`config.mk`:
```
export PLATFORM = ihp-sg13g2
export DESIGN_NAME = shift_add_mult_flat
export DESIGN_NICKNAME = d
export VERILOG_FILES = /design/src/rtl/shift_add_mult_pkg.sv /design/src/rtl/shift_add_mult_if.sv /design/src/rtl/Sixteen_b_full_adder.sv /design/src/rtl/shift_add_mult.sv /design/src/flat_wrapper.sv
export SDC_FILE = /design/constraint.sdc
export NUM_CORES = 1
export LEC_CHECK = 0
export ABC_AREA = 1
export BUFFER_PORTS_ARGS = -buffer_cell sg13g2_buf_4
export CAP_MARGIN = 0
export CELL_PAD_IN_SITES_DETAIL_PLACEMENT = 1
export CELL_PAD_IN_SITES_GLOBAL_PLACEMENT = 1
export CORE_MARGIN = 20
export CORE_UTILIZATION = 50
export DETAILED_ROUTE_END_ITERATION = 10
export PLACE_DENSITY = 0.95
export SYNTH_ARGS = -nofsm -noshare
export SYNTH_HDL_FRONTEND = slang
export SYNTH_HIERARCHICAL = 1
export SYNTH_SLANG_ARGS = --single-unit
```
`constraint.sdc`:
```
create_clock -name clk -period 6.4 [get_ports clk]
set_input_delay 1.92 -clock clk [delete_from_list [all_inputs] [get_ports clk]]
set_output_delay 1.92 -clock clk [all_outputs]
set_load 0.02 [all_outputs]
```
`src/rtl/shift_add_mult_pkg.sv`:
```
// shift_add_mult_pkg: shared state encoding and widths for the shift-add multiplier
package shift_add_mult_pkg;
  localparam int OP_W = 8;
  localparam int PROD_W = 16;
  localparam int ITERS = 8;
  localparam int CNT_W = $clog2(ITERS);
  typedef enum logic [1:0] {
    IDLE = 2'b00,
    CALC = 2'b01,
    DONE = 2'b10
  } state_e;
endpackage

```
`src/rtl/shift_add_mult_if.sv`:
```
// shift_add_mult_if: operand/product handshake bundle for the multiplier
interface shift_add_mult_if;
  import shift_add_mult_pkg::*;
  logic in_valid;
  logic in_ready;
  logic [OP_W-1:0] a;
  logic [OP_W-1:0] b;
  logic out_valid;
  logic out_ready;
  logic [PROD_W-1:0] product;
  logic busy;
  modport master (output in_valid, a, b, out_ready, input in_ready, out_valid, product, busy);
  modport slave (input in_valid, a, b, out_ready, output in_ready, out_valid, product, busy);
endinterface

```
`src/rtl/Sixteen_b_full_adder.sv`:
```
// Sixteen_b_full_adder: 16-bit ripple add/subtract, carry-out discarded
module Sixteen_b_full_adder (
  input  logic [15:0] a,
  input  logic [15:0] b,
  input  logic        sub,
  output logic [15:0] sum
);
  logic [15:0] bx;
  logic c;
  assign bx = b ^ {16{sub}};
  // bit-serial carry ripple from LSB to MSB
  always_comb begin
    c = sub;
    sum = '0;
    for (int i = 0; i < 16; i++) begin
      sum[i] = a[i] ^ bx[i] ^ c;
      c = (a[i] & bx[i]) | (c & (a[i] ^ bx[i]));
    end
  end
endmodule

```
`src/rtl/shift_add_mult.sv`:
```
// shift_add_mult: 8x8 unsigned sequential shift-and-add multiplier, fixed 8 iterations
module shift_add_mult
  import shift_add_mult_pkg::*;
(
  input  logic clk,
  input  logic rst,
  shift_add_mult_if.slave bus
);
  state_e state_q, state_d;
  logic [PROD_W-1:0] acc_q, acc_d, mcand_q, mcand_d, product_q, product_d, sum;
  logic [OP_W-1:0] mplier_q, mplier_d;
  logic [CNT_W-1:0] cnt_q, cnt_d;
  Sixteen_b_full_adder u_add (.a(acc_q), .b(mcand_q), .sub(1'b0), .sum(sum));
  assign bus.in_ready = state_q == IDLE;
  assign bus.out_valid = state_q == DONE;
  assign bus.busy = state_q != IDLE;
  assign bus.product = product_q;
  // next-state and datapath: load on accept, shift/add while calculating, hold otherwise
  always_comb begin
    state_d = state_q;
    acc_d = acc_q;
    mcand_d = mcand_q;
    mplier_d = mplier_q;
    cnt_d = cnt_q;
    product_d = product_q;
    if (state_q == IDLE && bus.in_valid) begin
      state_d = CALC;
      mcand_d = {{(PROD_W-OP_W){1'b0}}, bus.a};
      mplier_d = bus.b;
      acc_d = '0;
      cnt_d = '0;
    end else if (state_q == CALC) begin
      acc_d = mplier_q[0] ? sum : acc_q;
      mcand_d = mcand_q << 1;
      mplier_d = mplier_q >> 1;
      cnt_d = cnt_q + 1'b1;
      if (cnt_q == CNT_W'(ITERS-1)) begin
        state_d = DONE;
        product_d = acc_d;
      end
    end else if (state_q == DONE && bus.out_ready) begin
      state_d = IDLE;
    end
  end
  // state and datapath registers with synchronous reset
  always_ff @(posedge clk) begin
    if (rst) begin
      state_q <= IDLE;
      acc_q <= '0;
      mcand_q <= '0;
      mplier_q <= '0;
      cnt_q <= '0;
      product_q <= '0;
    end else begin
      state_q <= state_d;
      acc_q <= acc_d;
      mcand_q <= mcand_d;
      mplier_q <= mplier_d;
      cnt_q <= cnt_d;
      product_q <= product_d;
    end
  end
endmodule

```
`src/flat_wrapper.sv`:
```
// flat-port wrapper written by rule: the top's interface ports become plain ports
module shift_add_mult_flat import shift_add_mult_pkg::*;
  (clk, rst, bus_in_valid, bus_a, bus_b, bus_out_ready, bus_in_ready, bus_out_valid, bus_product, bus_busy);
  shift_add_mult_if bus_i ();
  input  logic clk;
  input  logic rst;
  input wire logic [$bits(bus_i.in_valid)-1:0] bus_in_valid;
  input wire logic [$bits(bus_i.a)-1:0] bus_a;
  input wire logic [$bits(bus_i.b)-1:0] bus_b;
  input wire logic [$bits(bus_i.out_ready)-1:0] bus_out_ready;
  output wire logic [$bits(bus_i.in_ready)-1:0] bus_in_ready;
  output wire logic [$bits(bus_i.out_valid)-1:0] bus_out_valid;
  output wire logic [$bits(bus_i.product)-1:0] bus_product;
  output wire logic [$bits(bus_i.busy)-1:0] bus_busy;
  assign bus_i.in_valid = bus_in_valid;
  assign bus_i.a = bus_a;
  assign bus_i.b = bus_b;
  assign bus_i.out_ready = bus_out_ready;
  assign bus_in_ready = bus_i.in_ready;
  assign bus_out_valid = bus_i.out_valid;
  assign bus_product = bus_i.product;
  assign bus_busy = bus_i.busy;
  shift_add_mult u_core (.clk(clk), .rst(rst), .bus(bus_i));
endmodule
```
`ihp-sg13g2_excerpts/config.mk`:
```
# Excerpt of ihp-sg13g2/config.mk
# The design's config.mk overrides what is set with ?=.
export DONT_USE_CELLS += \
sg13g2_lgcp_1 \
sg13g2_sighold \
sg13g2_slgcp_1 \
sg13g2_dfrbp_2
export IO_PLACER_V ?= Metal2
export IO_PLACER_H ?= Metal3
export MIN_ROUTING_LAYER    ?= Metal2
export MAX_ROUTING_LAYER    ?= Metal5
```
`ihp-sg13g2_excerpts/tech.lef`:
```
# Excerpt of ihp-sg13g2/lef/sg13g2_tech.lef
LAYER Metal2
  TYPE ROUTING ;
  DIRECTION VERTICAL ;
  PITCH 0.48 ;
  WIDTH 0.20 ;
END Metal2
LAYER Metal3
  TYPE ROUTING ;
  DIRECTION HORIZONTAL ;
  PITCH 0.42 ;
  WIDTH 0.20 ;
END Metal3
LAYER Metal4
  TYPE ROUTING ;
  DIRECTION VERTICAL ;
  PITCH 0.48 ;
  WIDTH 0.20 ;
END Metal4
LAYER Metal5
  TYPE ROUTING ;
  DIRECTION HORIZONTAL ;
  PITCH 0.42 ;
  WIDTH 0.20 ;
END Metal5
# Excerpt of ihp-sg13g2/lef/sg13g2_stdcell.lef
SITE CoreSite
  CLASS CORE ;
  SIZE 0.48 BY 3.78 ;
END CoreSite
```
`ihp-sg13g2_excerpts/setRC.tcl`:
```
# Excerpt of ihp-sg13g2/setRC.tcl
# kohm/um and pF/um, for estimates until the routed wires are extracted.
set_layer_rc -layer Metal2 -resistance 2.53519E-03 -capacitance 1.69121E-04
set_layer_rc -layer Metal3 -resistance 1.54329E-03 -capacitance 1.82832E-04
set_layer_rc -layer Metal4 -resistance 6.31424E-04 -capacitance 1.66454E-04
set_layer_rc -layer Metal5 -resistance 6.84051E-04 -capacitance 8.57431E-05
set_wire_rc -signal -resistance 2.07259E-03 -capacitance 1.73072E-04
set_wire_rc -clock -resistance 2.48603E-03 -capacitance 1.44812E-04
```
`ihp-sg13g2_excerpts/cells.lib`:
```
/* Excerpt of the cell library that the flow read, with its values unchanged. It holds, for a
   selection of cell families, the type with the most total area after synthesis of the first run.
   Some cells of the worst setup path after layout of the first run are included. Some of that
   path's arcs have their delay table, with only the index points near the path's slews and loads.
   Other cells, attributes and tables are omitted. */
/* ihp-sg13g2/lib/sg13g2_stdcell_typ_1p20V_25C.lib */
library (sg13g2_stdcell_typ_1p20V_25C) {
  delay_model : table_lookup;
  capacitive_load_unit (1,pf);
  leakage_power_unit : "1pW";
  time_unit : "1ns";
  voltage_unit : "1V";
  nom_temperature : 25;
  nom_voltage : 1.2;
  operating_conditions (sg13g2_stdcell_typ_1p20V_25C) {
    process : 1;
    temperature : 25;
    voltage : 1.2;
  }
  lu_table_template (TIMING_DELAY_7x7ds1) {
    variable_1 : input_net_transition;
    variable_2 : total_output_net_capacitance;
  }
  cell (sg13g2_buf_1) {
    area : 7.2576;
    pin (X) {
      direction : "output";
      function : "A";
      max_capacitance : 0.3;
      timing () {
        related_pin : "A";
        timing_sense : positive_unate;
        timing_type : combinational;
        cell_rise (TIMING_DELAY_7x7ds1) {
          index_1 ("0.0966, 0.174");
          index_2 ("0.039, 0.0648, 0.108");
          values ( \
            "0.192875, 0.26469, 0.385024", \
            "0.214343, 0.286279, 0.406452" \
          );
        }
      }
    }
    pin (A) {
      direction : "input";
      capacitance : 0.00226339;
      rise_capacitance : 0.00229273;
      fall_capacitance : 0.00223405;
    }
  }
  cell (sg13g2_dfrbpq_1) {
    area : 48.9888;
    cell_leakage_power : 510.516;
    pin (Q) {
      direction : "output";
      function : "IQ";
      max_capacitance : 0.3;
      timing () {
        related_pin : "CLK";
        timing_sense : non_unate;
        timing_type : rising_edge;
        cell_rise (TIMING_DELAY_7x7ds1) {
          index_1 ("0.0186, 0.0966, 0.174");
          index_2 ("0.0234, 0.039");
          values ( \
            "0.221556, 0.264872", \
            "0.259702, 0.303134", \
            "0.28525, 0.328671" \
          );
        }
      }
    }
    pin (CLK) {
      direction : "input";
      capacitance : 0.00276968;
      rise_capacitance : 0.00296935;
      fall_capacitance : 0.00253673;
    }
    pin (D) {
      direction : "input";
      capacitance : 0.00141962;
      rise_capacitance : 0.00140953;
      fall_capacitance : 0.00142972;
    }
    pin (RESET_B) {
      direction : "input";
      capacitance : 0.00508666;
      rise_capacitance : 0.00509659;
      fall_capacitance : 0.00507838;
    }
    ff (IQ,IQN) {
      clear : "RESET_B'";
      clocked_on : "CLK";
      next_state : "D";
    }
  }
  cell (sg13g2_inv_1) {
    area : 5.4432;
    pin (Y) {
      direction : "output";
      function : "!(A)";
      max_capacitance : 0.3;
      timing () {
        related_pin : "A";
        timing_sense : negative_unate;
        timing_type : combinational;
        cell_rise (TIMING_DELAY_7x7ds1) {
          index_1 ("0.0186, 0.0966");
          index_2 ("0.001, 0.0234");
          values ( \
            "0.0205647, 0.0848969", \
            "0.0398334, 0.127379" \
          );
        }
      }
    }
    pin (A) {
      direction : "input";
      capacitance : 0.00286745;
      rise_capacitance : 0.0029192;
      fall_capacitance : 0.00281571;
    }
  }
  cell (sg13g2_nand2_1) {
    area : 7.2576;
    cell_leakage_power : 81.2456;
    pin (Y) {
      direction : "output";
      function : "!(A*B)";
      max_capacitance : 0.3;
    }
    pin (A) {
      direction : "input";
      capacitance : 0.00288593;
      rise_capacitance : 0.00292764;
      fall_capacitance : 0.00284422;
    }
    pin (B) {
      direction : "input";
      capacitance : 0.00297812;
      rise_capacitance : 0.00309603;
      fall_capacitance : 0.0028602;
    }
  }
  cell (sg13g2_nor2_1) {
    area : 7.2576;
    cell_leakage_power : 82.9235;
    pin (Y) {
      direction : "output";
      function : "!(A+B)";
      max_capacitance : 0.3;
    }
    pin (A) {
      direction : "input";
      capacitance : 0.00304068;
      rise_capacitance : 0.00301218;
      fall_capacitance : 0.00306918;
    }
    pin (B) {
      direction : "input";
      capacitance : 0.00291906;
      rise_capacitance : 0.00299277;
      fall_capacitance : 0.00284534;
    }
  }
  cell (sg13g2_nor2_2) {
    area : 10.8864;
    pin (Y) {
      direction : "output";
      function : "!(A+B)";
      max_capacitance : 0.3;
      timing () {
        related_pin : "A";
        timing_sense : negative_unate;
        timing_type : combinational;
        cell_fall (TIMING_DELAY_7x7ds1) {
          index_1 ("0.0966, 0.174, 0.3294");
          index_2 ("0.001, 0.0234");
          values ( \
            "0.0488899, 0.091966", \
            "0.0630889, 0.119788", \
            "0.0821447, 0.160538" \
          );
        }
      }
    }
    pin (A) {
      direction : "input";
      capacitance : 0.00580332;
      rise_capacitance : 0.0057576;
      fall_capacitance : 0.00584904;
    }
    pin (B) {
      direction : "input";
      capacitance : 0.00560432;
      rise_capacitance : 0.00575112;
      fall_capacitance : 0.00545751;
    }
  }
  cell (sg13g2_xor2_1) {
    area : 14.5152;
    cell_leakage_power : 184.817;
    pin (X) {
      direction : "output";
      function : "(A^B)";
      max_capacitance : 0.3;
    }
    pin (A) {
      direction : "input";
      capacitance : 0.00574527;
      rise_capacitance : 0.00581365;
      fall_capacitance : 0.00567688;
    }
    pin (B) {
      direction : "input";
      capacitance : 0.00513561;
      rise_capacitance : 0.00521677;
      fall_capacitance : 0.00505445;
    }
  }
}
```
# Use of the excerpt's cells after synthesis of the first run
# synth_cell_usage
cell_type	n	area_um2
dfrbpq_1	61	2988.3
nand2_1	137	994.3
xor2_1	38	551.6
nor2_1	59	428.2
inv_1	26	141.5
buf_1	8	58.1
nor2_2	4	43.5
other types (19)	168	1745.5
all cells	501	6951.0

# Worst setup path after layout of the first run, arc by arc
# With extracted wires. A load is pins plus wire; the timer also models wire resistance, so a delay can differ from the table's value at that load.
# layout_launch
kind	flip-flop to output port
launch_clock_arrival_ns	0.3271
# layout_path_arcs
cell_type	pins	edges	input_wire_delay_ns	input_transition_ns	fanout	load_pF	arc_delay_ns
dfrbpq_1	CLK -> Q	rise -> rise	0.0000	0.0305	6	0.0307	0.2473
buf_1	A -> X	rise -> rise	0.0004	0.1300	7	0.0396	0.2036
nor2_2	A -> Y	rise -> fall	0.0005	0.1667	3	0.0136	0.0928
inv_1	A -> Y	fall -> rise	0.0002	0.0592	1	0.0063	0.0486
buf_4	A -> X	rise -> rise	0.0000	0.0399	1	0.0235	0.1006
# layout_path_end
arrival_time_ns	1.0214
required_ns	4.4800
setup_slack_ns	3.4586

==> results of run 1 <==
-- stage by stage --
stage          std cells  instance area [sq um]  hold WS (ns)  util (%)
2_1_floorplan        561                   7390         0.277         -
5_1_grt              626                   8240         0.321      61.8
3_3_place_gp         606                   7830         0.292      58.7
4_1_cts              626                   8240         0.309      61.8
6_report             626                   8240         0.305      61.8
3_5_place_dp         606                   7830         0.299      58.7
-- sequential cells by signal (all words and copies together) (netlist names) --
signal / count
u_core/cnt_q: 3
u_core/state_q: 2
u_core/mplier_q: 8
u_core/mcand_q: 16
u_core/bus.product: 16
u_core/acc_q: 16
-- critical path: cells and delay by family (launching register included) --
kind          cells  cell delay, ns
simple gates      1            0.09
flops             1            0.25
buf+inv           3            0.35
-- area by class of cell --
type / count / area, sq um
clock buffers: 17 / 392
clock inverters: 3 / 16.3
fillers: 959 / 5100
inverters: 30 / 181
multi-input cells: 383 / 3430
flip-flops and latches: 61 / 2990
tie cells: 62 / 450
repair buffers: 70 / 784
-- metal layers --
layer	wire length, microns	global-route usage (%)	vias up
Metal3	5310	11.3	44
Metal5	0	0	-
Metal2	7180	19.7	1383
Metal4	226	0	0
Metal1	-	-	1781
-- how the worst max path moves through the flow --
stage                                              start                               to  slack, ns
final                     u_core/state_q[0]$_SDFFE_PP0P_                         bus_busy       3.46
after global routing      u_core/state_q[0]$_SDFFE_PP0P_                         bus_busy       3.37
after CTS                 u_core/state_q[0]$_SDFFE_PP0P_                         bus_busy       3.44
after detailed placement                    bus_in_valid  u_core/mplier_q[5]$_SDFFE_PP0P_       3.52
after global placement                      bus_in_valid    u_core/acc_q[13]$_SDFFE_PP0P_       3.60
after floorplan                             bus_in_valid     u_core/cnt_q[2]$_SDFFE_PP0P_       3.82
-- logic make-up (layout without fill, tap and decap cells) --
group	after synthesis	after routing	share of synthesized area [%]
xor+xnor	44	44	9.19
buf+inv	55	120	7.52
flops	61	61	43.0
simple gates	288	288	33.3
compound gates	51	51	6.79
other cells	2	62	0.209
-- power by group through the flow --
stage	combinational (mW)	clock [mW]	sequential [mW]
after global routing	0.127	0.321	0.543
final	0.114	0.297	0.542
after detailed placement	0.112	0	0.546
after global placement	0.105	0	0.546
after floorplan	0.0901	0	0.543
after CTS	0.113	0.305	0.542
-- layout by cell type (no fill, tap or decap) --
cell type        count
sg13g2_a21o_1        1
sg13g2_a21oi_1      25
sg13g2_a21oi_2       1
sg13g2_buf_1        32
sg13g2_buf_4        39
sg13g2_buf_8        16
sg13g2_dfrbpq_1     61
sg13g2_inv_1        29
sg13g2_inv_2         3
sg13g2_inv_8         1
sg13g2_nand2_1     137
sg13g2_nand2_2      24
sg13g2_nand2b_1     19
sg13g2_nand3_1      23
sg13g2_nor2_1       59
sg13g2_nor2_2        4
sg13g2_nor2b_1      20
sg13g2_nor3_1        1
sg13g2_nor3_2        1
sg13g2_o21ai_1      24
sg13g2_tiehi        61
sg13g2_tielo         1
sg13g2_xnor2_1       6
sg13g2_xor2_1       38
==> results by group, run 1 <==
STA
  • Post-route minimum period: 2.94 ns
  • Final Max Tran Viols: 0
  • Max Clk Rate: roughly 340 MHz
  • Period utilisation layout: between 40% and 50%
  • Worst-case setup margin in the final layout: 3.46 ns
  • Worst-Margin Slew: 0.229 ns
  • RSZ-0062 raised after global routing: no
  • Sum of negative setup slack: 0 ns
  • Final count of negative-setup-slack endpoints: 0
  • Max-fanout violation count: 1
  • Post-route clock skew: about 0.008 ns
  • Total count of hold-check failures in the final report: 0
  • Headroom to the max-slew limit: 90.9%

Floorplan
  • Die X-Extent: 158 microns
  • Taps Inserted: 0
  • Area of the die: 24900 sq um
  • Chip height: 158 microns
  • Initial standard-cell utilization of the core: 52.1%
  • Number of top-level pins: 39
  • Row count: 30
  • Core outline area: 13300 sq um

Logic synthesis
  • Post-Syn Instances: around 500
  • Count leader, synth: sg13g2_nand2_1
  • Fraction of post-synthesis cell area in the top cell type by area: 43.0%
  • Combined area of all synthesized cells: 6950 sq um
  • #FFs+latches synth: 61
  • Ranking of synthesized cells by instance count: 137 x sg13g2_nand2_1, 61 x sg13g2_dfrbpq_1, 59 x sg13g2_nor2_1
  • Cell accounting for the most synthesized area: sg13g2_dfrbpq_1
  • Leading post-synthesis cells by cell area: sg13g2_dfrbpq_1 43%, sg13g2_nand2_1 14%, sg13g2_xor2_1 7.9%
  • Ys Warns: 5
  • Sequential cell area fraction in the yosys report: between 40% and 50%
  • Post-synth top flop: sg13g2_dfrbpq_1
  • Number of distinct library cell variants in the gate-level netlist after synthesis: 26
  • Avg Cell Area, Syn: 13.9 sq um

Finish
  • Number of nets in the layout: 645
  • Number of antenna diodes: 0
  • Signed area change from the synthesized netlist to the final layout: 18.5%
  • Layout cell share with drive strength beyond 1: 14.2%

Clock tree
  • Sinks on the clock net: 61
  • Number of buffers added by the clock tree synthesis step: 17
  • Maximum number of buffers from clock root to sink: 2
  • Library cell used as clock root buffer: sg13g2_buf_4
  • Clock tree from TritonCTS: done
  • Clock transition at the register clock pins on the worst setup and hold paths after CTS: 0.03 ns
  • PostCTS Resize Cnt: 0
  • CTS H-Tree Depth: 4
  • Worst-skew pair later-pin latency: roughly 0.33 ns
  • Post-CTS Hold Fix Bufs: 0
  • Number of buffers added for setup after CTS: 0

Global routing
  • Global-route usage over all layers: under 10%
  • Antenna violations before repair: 0
  • Global-route wire length before repair: 21.1 mm
  • Gr ovfl total: 0
  • Pin count of the biggest net entering global routing: 17
  • Vias in the first global route: 3504

Pwr
  • IR Drop Worst-Case VDD: 0.998 mV
  • Combinational fraction of design power: 11.9%
  • Internal power summed over all cells: 770 uW
  • Sw Ratio: a little under a fifth
  • Portion of total power attributed to the clock network: approximately 31%
  • Post-layout power: approximately 950 uW
  • Leak: 288 nW
  • Total power density per cell area: about 120 nW/um^2
  • Sequential power share: 56.9%
  • Reported net switching power: 182 uW

Route
  • Post-detailed-route count of antenna-violating nets: 0
  • Number of remaining DRC errors: 0
  • Wire per inst: 20.3 microns
  • Total length of routed wires: between 10 and 15 mm
  • Via/cell ratio: 5.12
  • Pre-Repair DR Iteration Count: 4
  • Number of vias in the routed layout: 3208
  • Initial drt markers: 136

Critical path
  • Critical Path Sink Type: output port
  • Kind of start point of the critical path: register
  • Kind of critical path: reg -> out
  • Worst path arrival time: between 1 and 1.5 ns
  • FF-to-FF End: u_core/bus.product[15]$_SDFFE_PP0P_
  • Slowest library cell on the worst path: sg13g2_dfrbpq_1
  • Cell breakdown of the critical path: buf_1, nor2_2, inv_1, buf_4
  • R2R depth: 36
  • Largest driver fanout on the critical path: 7
  • Crit path required time: about 4.5 ns
  • R2R Path Start: u_core/mcand_q[0]$_SDFFE_PP0P_
  • Slowest stage delay, CP: 0.25 ns
  • Worst setup slack for register-to-register paths: between 3 and 4 ns

Min path
  • HP Class: reg -> reg
  • Worst Hold Endpoint: u_core/mplier_q[1]$_SDFFE_PP0P_
  • Number of cells on the worst hold path: 2
  • Min-delay src: u_core/mplier_q[1]$_SDFFE_PP0P_

Placed design
  • Worst setup slack after placement: 3.52 ns
  • IO Port Bufs: 38
  • Estimated wirelength of the detail-placed design: 10.2 mm
  • Global placement routability congestion: 0.520

Run status
  • Violated checks: max-fanout violations
  • Result of the run: finished, violations left

Run
  • Total of max-cap violations: 0
No activity file was read; power rests on OpenSTA's default activity.
==> inputs of run 2 (changes only) <==
--- a/config.mk
+++ b/config.mk
@@ -5,15 +5,15 @@
 export SDC_FILE = /design/constraint.sdc
 export NUM_CORES = 1
 export LEC_CHECK = 0
-export ABC_AREA = 1
+export ABC_AREA = 0
 export BUFFER_PORTS_ARGS = -buffer_cell sg13g2_buf_4
 export CAP_MARGIN = 0
 export CELL_PAD_IN_SITES_DETAIL_PLACEMENT = 1
 export CELL_PAD_IN_SITES_GLOBAL_PLACEMENT = 1
 export CORE_MARGIN = 20
-export CORE_UTILIZATION = 50
+export CORE_UTILIZATION = 44
 export DETAILED_ROUTE_END_ITERATION = 10
-export PLACE_DENSITY = 0.95
+export PLACE_DENSITY = 0.89
 export SYNTH_ARGS = -nofsm -noshare
 export SYNTH_HDL_FRONTEND = slang
 export SYNTH_HIERARCHICAL = 1
==> constraint.sdc (replaced) <==
create_clock -name clk -period 2.7 [get_ports clk]
set_input_delay 0.81 -clock clk [delete_from_list [all_inputs] [get_ports clk]]
set_output_delay 0.81 -clock clk [all_outputs]
set_load 0.02 [all_outputs]
==> run 2 against run 1 <==
Clock power grew 140%. Cell count grew 8.0%. Wire length grew 35%. Worst setup slack lost 3.0 ns. Global-route usage grew 0.26 points. The run still ends with max-fanout violations unresolved. Critical endpoint is now u_core/bus.product[15]$_SDFFE_PP0P_. First-iteration DRC count grew 46%. Power grew 140%. Critical path type is now reg -> reg. Final area grew 14%. Critical path depth grew 10. Largest power group unchanged.
==> results by group, run 2 <==
Finish
  • # fillers: 1288 (+34%)
  • Number of nets in the layout: 695 (+7.8%)
  • Highest-count cells in the layout ignoring fill and taps: 81 x sg13g2_nand2_1, 61 x sg13g2_dfrbpq_1, 61 x sg13g2_tiehi, 42 x sg13g2_nor2_1, 39 x sg13g2_buf_4
  • Post-layout util: 51.7% (-10 points)
  • Number of antenna diodes: 0 (unchanged)
  • Most common library cell in the layout ignoring fill and taps: sg13g2_nand2_1
  • Signed area change from the synthesized netlist to the final layout: 12.7%
  • Layout cell share with drive strength beyond 1: 15.8% (+1.6 points)

Run status
  • Result of the run: finished, violations left
  • Violated checks: max-fanout violations

Clock tree
  • Post-CTS Hold Fix Bufs: 0 (unchanged)
  • Library cell used as clock root buffer: sg13g2_buf_4
  • Number of buffers added by the clock tree synthesis step: 17 (unchanged)
  • Number of buffers added for setup after CTS: 0 (unchanged)
  • Clock transition at the register clock pins on the worst setup and hold paths after CTS: 0.03 ns (about the same)
  • Maximum number of buffers from clock root to sink: 2 (unchanged)
  • CTS H-Tree Depth: 4 (unchanged)
  • Worst-skew pair later-pin latency: 0.33 ns (about the same)
  • Sinks on the clock net: 61 (unchanged)
  • Clock tree from TritonCTS: done
  • PostCTS Resize Cnt: 0 (unchanged)

Route
  • Number of remaining DRC errors: 0 (unchanged)
  • Post-detailed-route count of antenna-violating nets: 0 (unchanged)
  • Wire per inst: 25.3 microns (+25%)
  • Total length of routed wires: 17.1 mm (+35%)
  • Pre-Repair DR Iteration Count: 4 (unchanged)
  • Number of vias in the routed layout: 4061 (+27%)
  • Initial drt markers: 199 (+46%)
  • Via/cell ratio: 6.01 (+17%)

Floorplan
  • Initial standard-cell utilization of the core: 45.9% (-6.3 points)
  • Chip height: 177 microns (+12%)
  • Row count: 35 (+17%)
  • Taps Inserted: 0 (unchanged)
  • Die X-Extent: 177 microns (+12%)
  • Core outline area: 18100 sq um (+36%)
  • Area of the die: 31400 sq um (+26%)
  • Number of top-level pins: 39 (unchanged)

Logic synthesis
  • #FFs+latches synth: 61 (unchanged)
  • Post-synth top flop: sg13g2_dfrbpq_1
  • Ranking of synthesized cells by instance count: 81 x sg13g2_nand2_1, 61 x sg13g2_dfrbpq_1, 42 x sg13g2_nor2_1
  • Post-Syn Instances: 556 (+11%)
  • Number of distinct library cell variants in the gate-level netlist after synthesis: 40 (+54%)
  • Combined area of all synthesized cells: 8300 sq um (+19%)
  • Leading post-synthesis cells by cell area: sg13g2_dfrbpq_1 36%, sg13g2_nand2_1 7.1%, sg13g2_xnor2_1 5.9%
  • Fraction of post-synthesis cell area in the top cell type by area: 36.0% (-7.0 points)
  • Cell accounting for the most synthesized area: sg13g2_dfrbpq_1
  • Ys Warns: 5 (unchanged)
  • Sequential cell area fraction in the yosys report: 36.0% (-7.0 points)
  • Count leader, synth: sg13g2_nand2_1
  • Avg Cell Area, Syn: 14.9 sq um (+7.6%)

Placed design
  • IO Port Bufs: 38 (unchanged)
  • Global placement routability congestion: 0.502 (-3.5%)
  • Estimated wirelength of the detail-placed design: 13.0 mm (+27%)

Pwr
  • IR Drop Worst-Case VDD: 4.43 mV (+340%)
  • Total power density per cell area: 243 nW/um^2 (+110%)
  • Leak: 521 nW (+81%)

Global routing
  • Vias in the first global route: 4349 (+24%)
  • Global-route wire length before repair: 28.2 mm (+33%)
  • Global-route usage over all layers: 7.77% (+0.26 points)
  • Antenna violations before repair: 0 (unchanged)
  • Gr ovfl total: 0 (unchanged)
  • Pin count of the biggest net entering global routing: 38 (+21)

STA
  • Max-fanout violation count: 1 (unchanged)
  • Period utilisation layout: 83.3%
  • Sum of negative setup slack: 0 ns (unchanged)
  • Final count of negative-setup-slack endpoints: 0 (unchanged)
  • Headroom to the max-slew limit: 84.6% (-6.2 points)
  • Post-route clock skew: 0.00311 ns (-0.00484 ns)
  • Max Clk Rate: 445 MHz
  • Total count of hold-check failures in the final report: 0 (unchanged)
  • Worst-Margin Slew: 0.386 ns (+0.156 ns)
  • RSZ-0062 raised after global routing: no
  • Post-route minimum period: roughly 2.2 ns
  • Final Max Tran Viols: 0 (unchanged)

Critical path
  • Slowest library cell on the worst path: sg13g2_a221oi_1
  • Worst setup slack for register-to-register paths: 0.45 ns (-3.44 ns)
  • Origin of the worst setup path: u_core/mcand_q[6]$_SDFFE_PP0P_
  • Worst path arrival time: 2.46 ns (+1.44 ns)
  • Largest driver fanout on the critical path: 8 (+1)
  • Largest delay share family, worst path: compound AO/OA/AOI/OAI gates
  • Crit path required time: 2.91 ns (-1.57 ns)
  • Kind of critical path: reg -> reg
  • Slowest stage delay, CP: 0.26 ns (about the same)
  • R2R depth: 14 (-61%)
  • Buf/Inv on CP: 2 (-1)
  • R2R Path Start: u_core/mcand_q[6]$_SDFFE_PP0P_
  • Setup crit end: u_core/bus.product[15]$_SDFFE_PP0P_
  • Kind of start point of the critical path: register
  • Depth of the critical timing path with buffers and inverters included: 14 (+10)
  • FF-to-FF End: u_core/bus.product[15]$_SDFFE_PP0P_
  • Cell seen most often among critical-path stages: sg13g2_a221oi_1
  • Critical Path Sink Type: register
  • Cell breakdown of the critical path: buf_1, a21oi_1, a221oi_1, a21o_1, and2_1, a21o_2, buf_1, a221oi_1, nor4_1, a221oi_1, xnor2_1, mux2_1, nor2_1, nor3_1

Run
  • Total of max-cap violations: 0 (unchanged)

Min path
  • HP Class: reg -> reg
## run 2: cell types whose count changed after synthesis, moves of 14 or more
cell and delta:
sg13g2_nand2_1 -56, sg13g2_xnor2_1 +28, sg13g2_xor2_1 -25, sg13g2_a221oi_1 +21
sg13g2_mux2_1 +19, sg13g2_nor2_1 -17, sg13g2_nor2b_1 -14
## run 2: worst reg2reg max path, delay by kind of cell, from the launching register on
family	cells	stage delay (ns)
mux	1	0.14
buf+inv	2	0.35
flops	1	0.20
simple gates	4	0.40
compound gates	6	0.89
xor+xnor	1	0.13
## run 2: logic make-up (layout without fill, tap and decap cells)
logic type / after synthesis / after routing / share of synthesized area (%)
simple gates: 249 / 249 / 26.9
xor+xnor: 47 / 47 / 8.22
flops: 61 / 61 / 36.0
other cells: 2 / 64 / 0.175
compound gates: 113 / 113 / 15.1
buf+inv: 65 / 123 / 9.42
mux: 19 / 19 / 4.15
## run 2: through the flow
| stage | setup WS, ns | hold slack, ns | area [sq um] | cells | power [mW] |
|---|---|---|---|---|---|
| 4_1_cts | 0.513 | 0.310 | 9350 | 676 | 2.28 |
| 3_3_place_gp | 0.699 | 0.292 | 8940 | 656 | 1.54 |
| 6_report | 0.450 | 0.308 | 9350 | 676 | 2.27 |
| 5_1_grt | 0.270 | 0.316 | 9350 | 676 | 2.36 |
| 3_5_place_dp | 0.555 | 0.302 | 8940 | 656 | 1.55 |
| 2_1_floorplan | 0.919 | 0.280 | 8750 | 618 | 1.51 |
## run 2: power breakdown
group	switching (mW)	internal [mW]	total, mW
clock network	0.274	0.449	0.723
logic	0.160	0.113	0.273
registers	0.0220	1.26	1.28
## run 2: layer usage
layer	wire (microns)	vias up	GRT usage [%]
Metal1	-	2104	-
Metal2	9520	1885	20.8
Metal3	7270	72	11.4
Metal4	343	0	0.0290
Metal5	0	-	0
## run 2: final cells by class
| type | instances | area [sq um] | area share (%) |
|---|---|---|---|
| clock buffers | 17 | 392 | 4.19 |
| clock inverters | 3 | 16.3 | 0.175 |
| inverters | 28 | 154 | 1.65 |
| multi-input cells | 428 | 4510 | 48.3 |
| flip-flops and latches | 61 | 2990 | 32.0 |
| tie cells | 64 | 464 | 4.97 |
| repair buffers | 75 | 820 | 8.77 |
## run 2: worst min path at each step
stage,startpoint,to,slack [ns],depth (start not counted)
2_1_floorplan,u_core/mplier_q[6]$_SDFFE_PP0P_,u_core/mplier_q[5]$_SDFFE_PP0P_,0.28,2
3_3_place_gp,u_core/mplier_q[6]$_SDFFE_PP0P_,u_core/mplier_q[5]$_SDFFE_PP0P_,0.29,2
3_5_place_dp,u_core/mplier_q[6]$_SDFFE_PP0P_,u_core/mplier_q[5]$_SDFFE_PP0P_,0.30,2
4_1_cts,u_core/mplier_q[7]$_SDFFE_PP0P_,u_core/mplier_q[7]$_SDFFE_PP0P_,0.31,2
5_1_grt,u_core/mplier_q[7]$_SDFFE_PP0P_,u_core/mplier_q[7]$_SDFFE_PP0P_,0.32,2
6_report,u_core/mplier_q[5]$_SDFFE_PP0P_,u_core/mplier_q[4]$_SDFFE_PP0P_,0.31,2
==> inputs of run 3 (changes only) <==
==> constraint.sdc (replaced) <==
create_clock -name clk -period 1.9 [get_ports clk]
set_input_delay 0.57 -clock clk [delete_from_list [all_inputs] [get_ports clk]]
set_output_delay 0.57 -clock clk [all_outputs]
set_load 0.02 [all_outputs]
==> run 3 against run 2 <==
The run ends with max-fanout violations, negative setup slack unresolved. Clock skew grew 0.0035 ns. Sequential cell count is the same. Highest routed layer unchanged. Power grew 44%. Clock power increased by 44%. Wire length increased by 5.9%. Count of clock-buffer cells in the layout unchanged. Sequential share of layout area fell by 1.5 points. Utilization increased by 2.9 points. Final area is 5.5% higher. Cell count up 8.7%. Combinational power increased by 59%.
==> results by group, run 3 (same netlist as run 2, synthesis figures left out) <==
Run status
  • Result of the run: finished, violations left
  • Violated checks: max-fanout violations, negative setup slack

Finish
  • Post-Layout Cell Count: 735 (+8.7%)
  • Most common library cell in the layout ignoring fill and taps: sg13g2_buf_1
  • Number of nets in the layout: 754 (+8.5%)
  • Signed area change from the synthesized netlist to the final layout: 18.9%
  • # fillers: 1309 (+1.6%)
  • Layout cell share with drive strength beyond 1: 18.0% (+2.1 points)
  • Post-layout util: 54.5% (+2.9 points)
  • Highest-count cells in the layout ignoring fill and taps: 91 x sg13g2_buf_1, 78 x sg13g2_nand2_1, 61 x sg13g2_tiehi, 53 x sg13g2_dfrbpq_1, 40 x sg13g2_nor2_1
  • Number of antenna diodes: 0 (unchanged)
  • Design Area, Final: 9870 sq um (+5.5%)

Run
  • Total of max-cap violations: 0 (unchanged)

Clock tree
  • Sinks on the clock net: 61 (unchanged)
  • Clock tree from TritonCTS: done
  • Library cell used as clock root buffer: sg13g2_buf_4
  • Post-CTS Hold Fix Bufs: 0 (unchanged)
  • Number of buffers added by the clock tree synthesis step: 17 (unchanged)
  • Worst-skew pair later-pin latency: 0.34 ns (about the same)
  • CTS H-Tree Depth: 4 (unchanged)
  • Clock transition at the register clock pins on the worst setup and hold paths after CTS: 0.03 ns (about the same)
  • Maximum number of buffers from clock root to sink: 2 (unchanged)

Route
  • Metal2 routed wirelength after detailed routing: 9.87 mm (+3.7%)
  • Detail Route Metal3 WL: 7.62 mm (+4.9%)
  • Number of remaining DRC errors: 0 (unchanged)
  • Metal4 wire length: 646 microns (+88%)
  • Via/cell ratio: 5.92 (-1.5%)
  • Top Layer Used: Metal4
  • Number of vias in the routed layout: 4349 (+7.1%)
  • Initial drt markers: 227 (+14%)
  • Total length of routed wires: 18.1 mm (+5.9%)
  • Pre-Repair DR Iteration Count: 4 (unchanged)
  • Post-detailed-route count of antenna-violating nets: 0 (unchanged)
  • Wire per inst: 24.7 microns (-2.6%)

Critical path
  • Critical Path Sink Type: register
  • Largest driver fanout on the critical path: 7 (-1)
  • R2R Path Start: u_core/mcand_q[0]$_SDFFE_PP0P_
  • Worst path arrival time: 2.14 ns (-0.32 ns)
  • Origin of the worst setup path: u_core/mcand_q[0]$_SDFFE_PP0P_
  • Kind of critical path: reg -> reg
  • Kind of start point of the critical path: register
  • Crit path required time: 2.11 ns (-0.80 ns)

STA
  • Worst-Margin Slew: 0.477 ns (+0.0918 ns)
  • Headroom to the max-slew limit: 81.0% (-3.7 points)
  • Post-route minimum period: 1.94 ns (-0.314 ns)
  • Max Clk Rate: 517 MHz (+16%)
  • Total count of hold-check failures in the final report: 0 (unchanged)
  • Post-route clock skew: 0.00666 ns (+0.00354 ns)
  • RSZ-0062 raised after global routing: yes
  • Worst-case setup margin in the final layout: -0.0359 ns (-0.486 ns)
  • Period utilisation layout: 102% (+19 points)
  • Final count of negative-setup-slack endpoints: 3 (+3)
  • Final Max Tran Viols: 0 (unchanged)
  • Max-fanout violation count: 1 (unchanged)

Global routing
  • Gr ovfl total: 0 (unchanged)
  • Antenna violations before repair: 0 (unchanged)
  • Global-route usage over all layers: 7.69% (-0.085 points)
  • Pin count of the biggest net entering global routing: 38 (unchanged)
  • Vias in the first global route: 4386 (+0.85%)
  • Global-route wire length before repair: 28.0 mm (-0.84%)

Floorplan
  • Chip height: 177 microns (unchanged)
  • Number of top-level pins: 39 (unchanged)
  • Core outline area: 18100 sq um (unchanged)
  • Area of the die: 31400 sq um (unchanged)
  • Die X-Extent: 177 microns (unchanged)
  • Taps Inserted: 0 (unchanged)
  • Row count: 35 (unchanged)
  • Initial standard-cell utilization of the core: 45.9% (unchanged)

Min path
  • Min-delay src: u_core/mplier_q[5]$_SDFFE_PP0P_
  • HP Class: reg -> reg

Pwr
  • Total power density per cell area: 333 nW/um^2 (+37%)
  • Leak: 481 nW (-7.6%)
  • IR Drop Worst-Case VDD: 23.3 mV (+430%)

Placed design
  • Number of placed cells counting well taps: 683 (+4.1%)
  • Post-Place Cell Area: 9140 sq um (+2.2%)
  • Estimated wirelength of the detail-placed design: 13.6 mm (+4.7%)
  • Global placement routability congestion: 0.497 (-0.96%)
  • IO Port Bufs: 38 (unchanged)
## run 3: final timing paths
kind / endpoint / slack [ns] / cells after the start
min: u_core/mplier_q[4]$_SDFFE_PP0P_ / 0.31 / 2
max: u_core/bus.product[15]$_SDFFE_PP0P_ / -0.04 / 14
min reg2reg: u_core/mplier_q[4]$_SDFFE_PP0P_ / 0.31 / 2
max reg2reg: u_core/bus.product[15]$_SDFFE_PP0P_ / -0.04 / 14
## run 3: through the flow
step	setup TNS (ns)	setup WS [ns]	power, mW	hold slack (ns)
floorplan	0	0.119	2.14	0.280
global placement	0	0.0285	2.20	0.292
detailed placement	-0.232	-0.0872	2.22	0.300
CTS	0	0.00179	3.26	0.309
global route	-1.22	-0.186	3.40	0.332
finish	-0.0732	-0.0359	3.29	0.305
## run 3: routing by layer
layer | global-route usage, % | vias up
Metal1 | - | 2217
Metal4 | 0.189 | 0
Metal3 | 11.4 | 100
Metal2 | 20.2 | 2032
Metal5 | 0 | -
## run 3: final cells by class
class / count / area (sq um) / share of cell area (%)
clock buffer: 17 / 392 / 3.97
clock inverter: 3 / 16.3 / 0.166
inverter: 28 / 154 / 1.56
multi-input combinational: 428 / 4580 / 46.4
sequential: 61 / 3000 / 30.4
tie: 64 / 464 / 4.71
timing repair buffer: 134 / 1260 / 12.7
## run 3: power by group
part / internal [mW] / total [mW] / switching [mW]
clock network: 0.639 / 1.04 / 0.396
logic: 0.185 / 0.434 / 0.249
registers: 1.79 / 1.82 / 0.0275
## run 3: timing repair
item                                   in CTS  in global routing
pin swaps                                   7                 28
endpoints found under the hold margin       0                  0
gates resized for setup                     8                 15
setup buffers                               3                 29
setup endpoints to repair                   6                 11
## run 3: worst max-delay path, stage by stage (launching register included)
cell and delay (ns):
sg13g2_dfrbpq_2 0.22, sg13g2_nand2b_1 0.11, sg13g2_a21o_1 0.15, sg13g2_nand4_1 0.07, sg13g2_a21o_1 0.12, sg13g2_nand3_1 0.13, sg13g2_a21o_2 0.19, sg13g2_buf_1 0.09
sg13g2_a221oi_1 0.14, sg13g2_nor2b_1 0.06, sg13g2_a221oi_1 0.16, sg13g2_xnor2_1 0.13, sg13g2_mux2_1 0.12, sg13g2_nor2_1 0.03, sg13g2_nor3_1 0.09
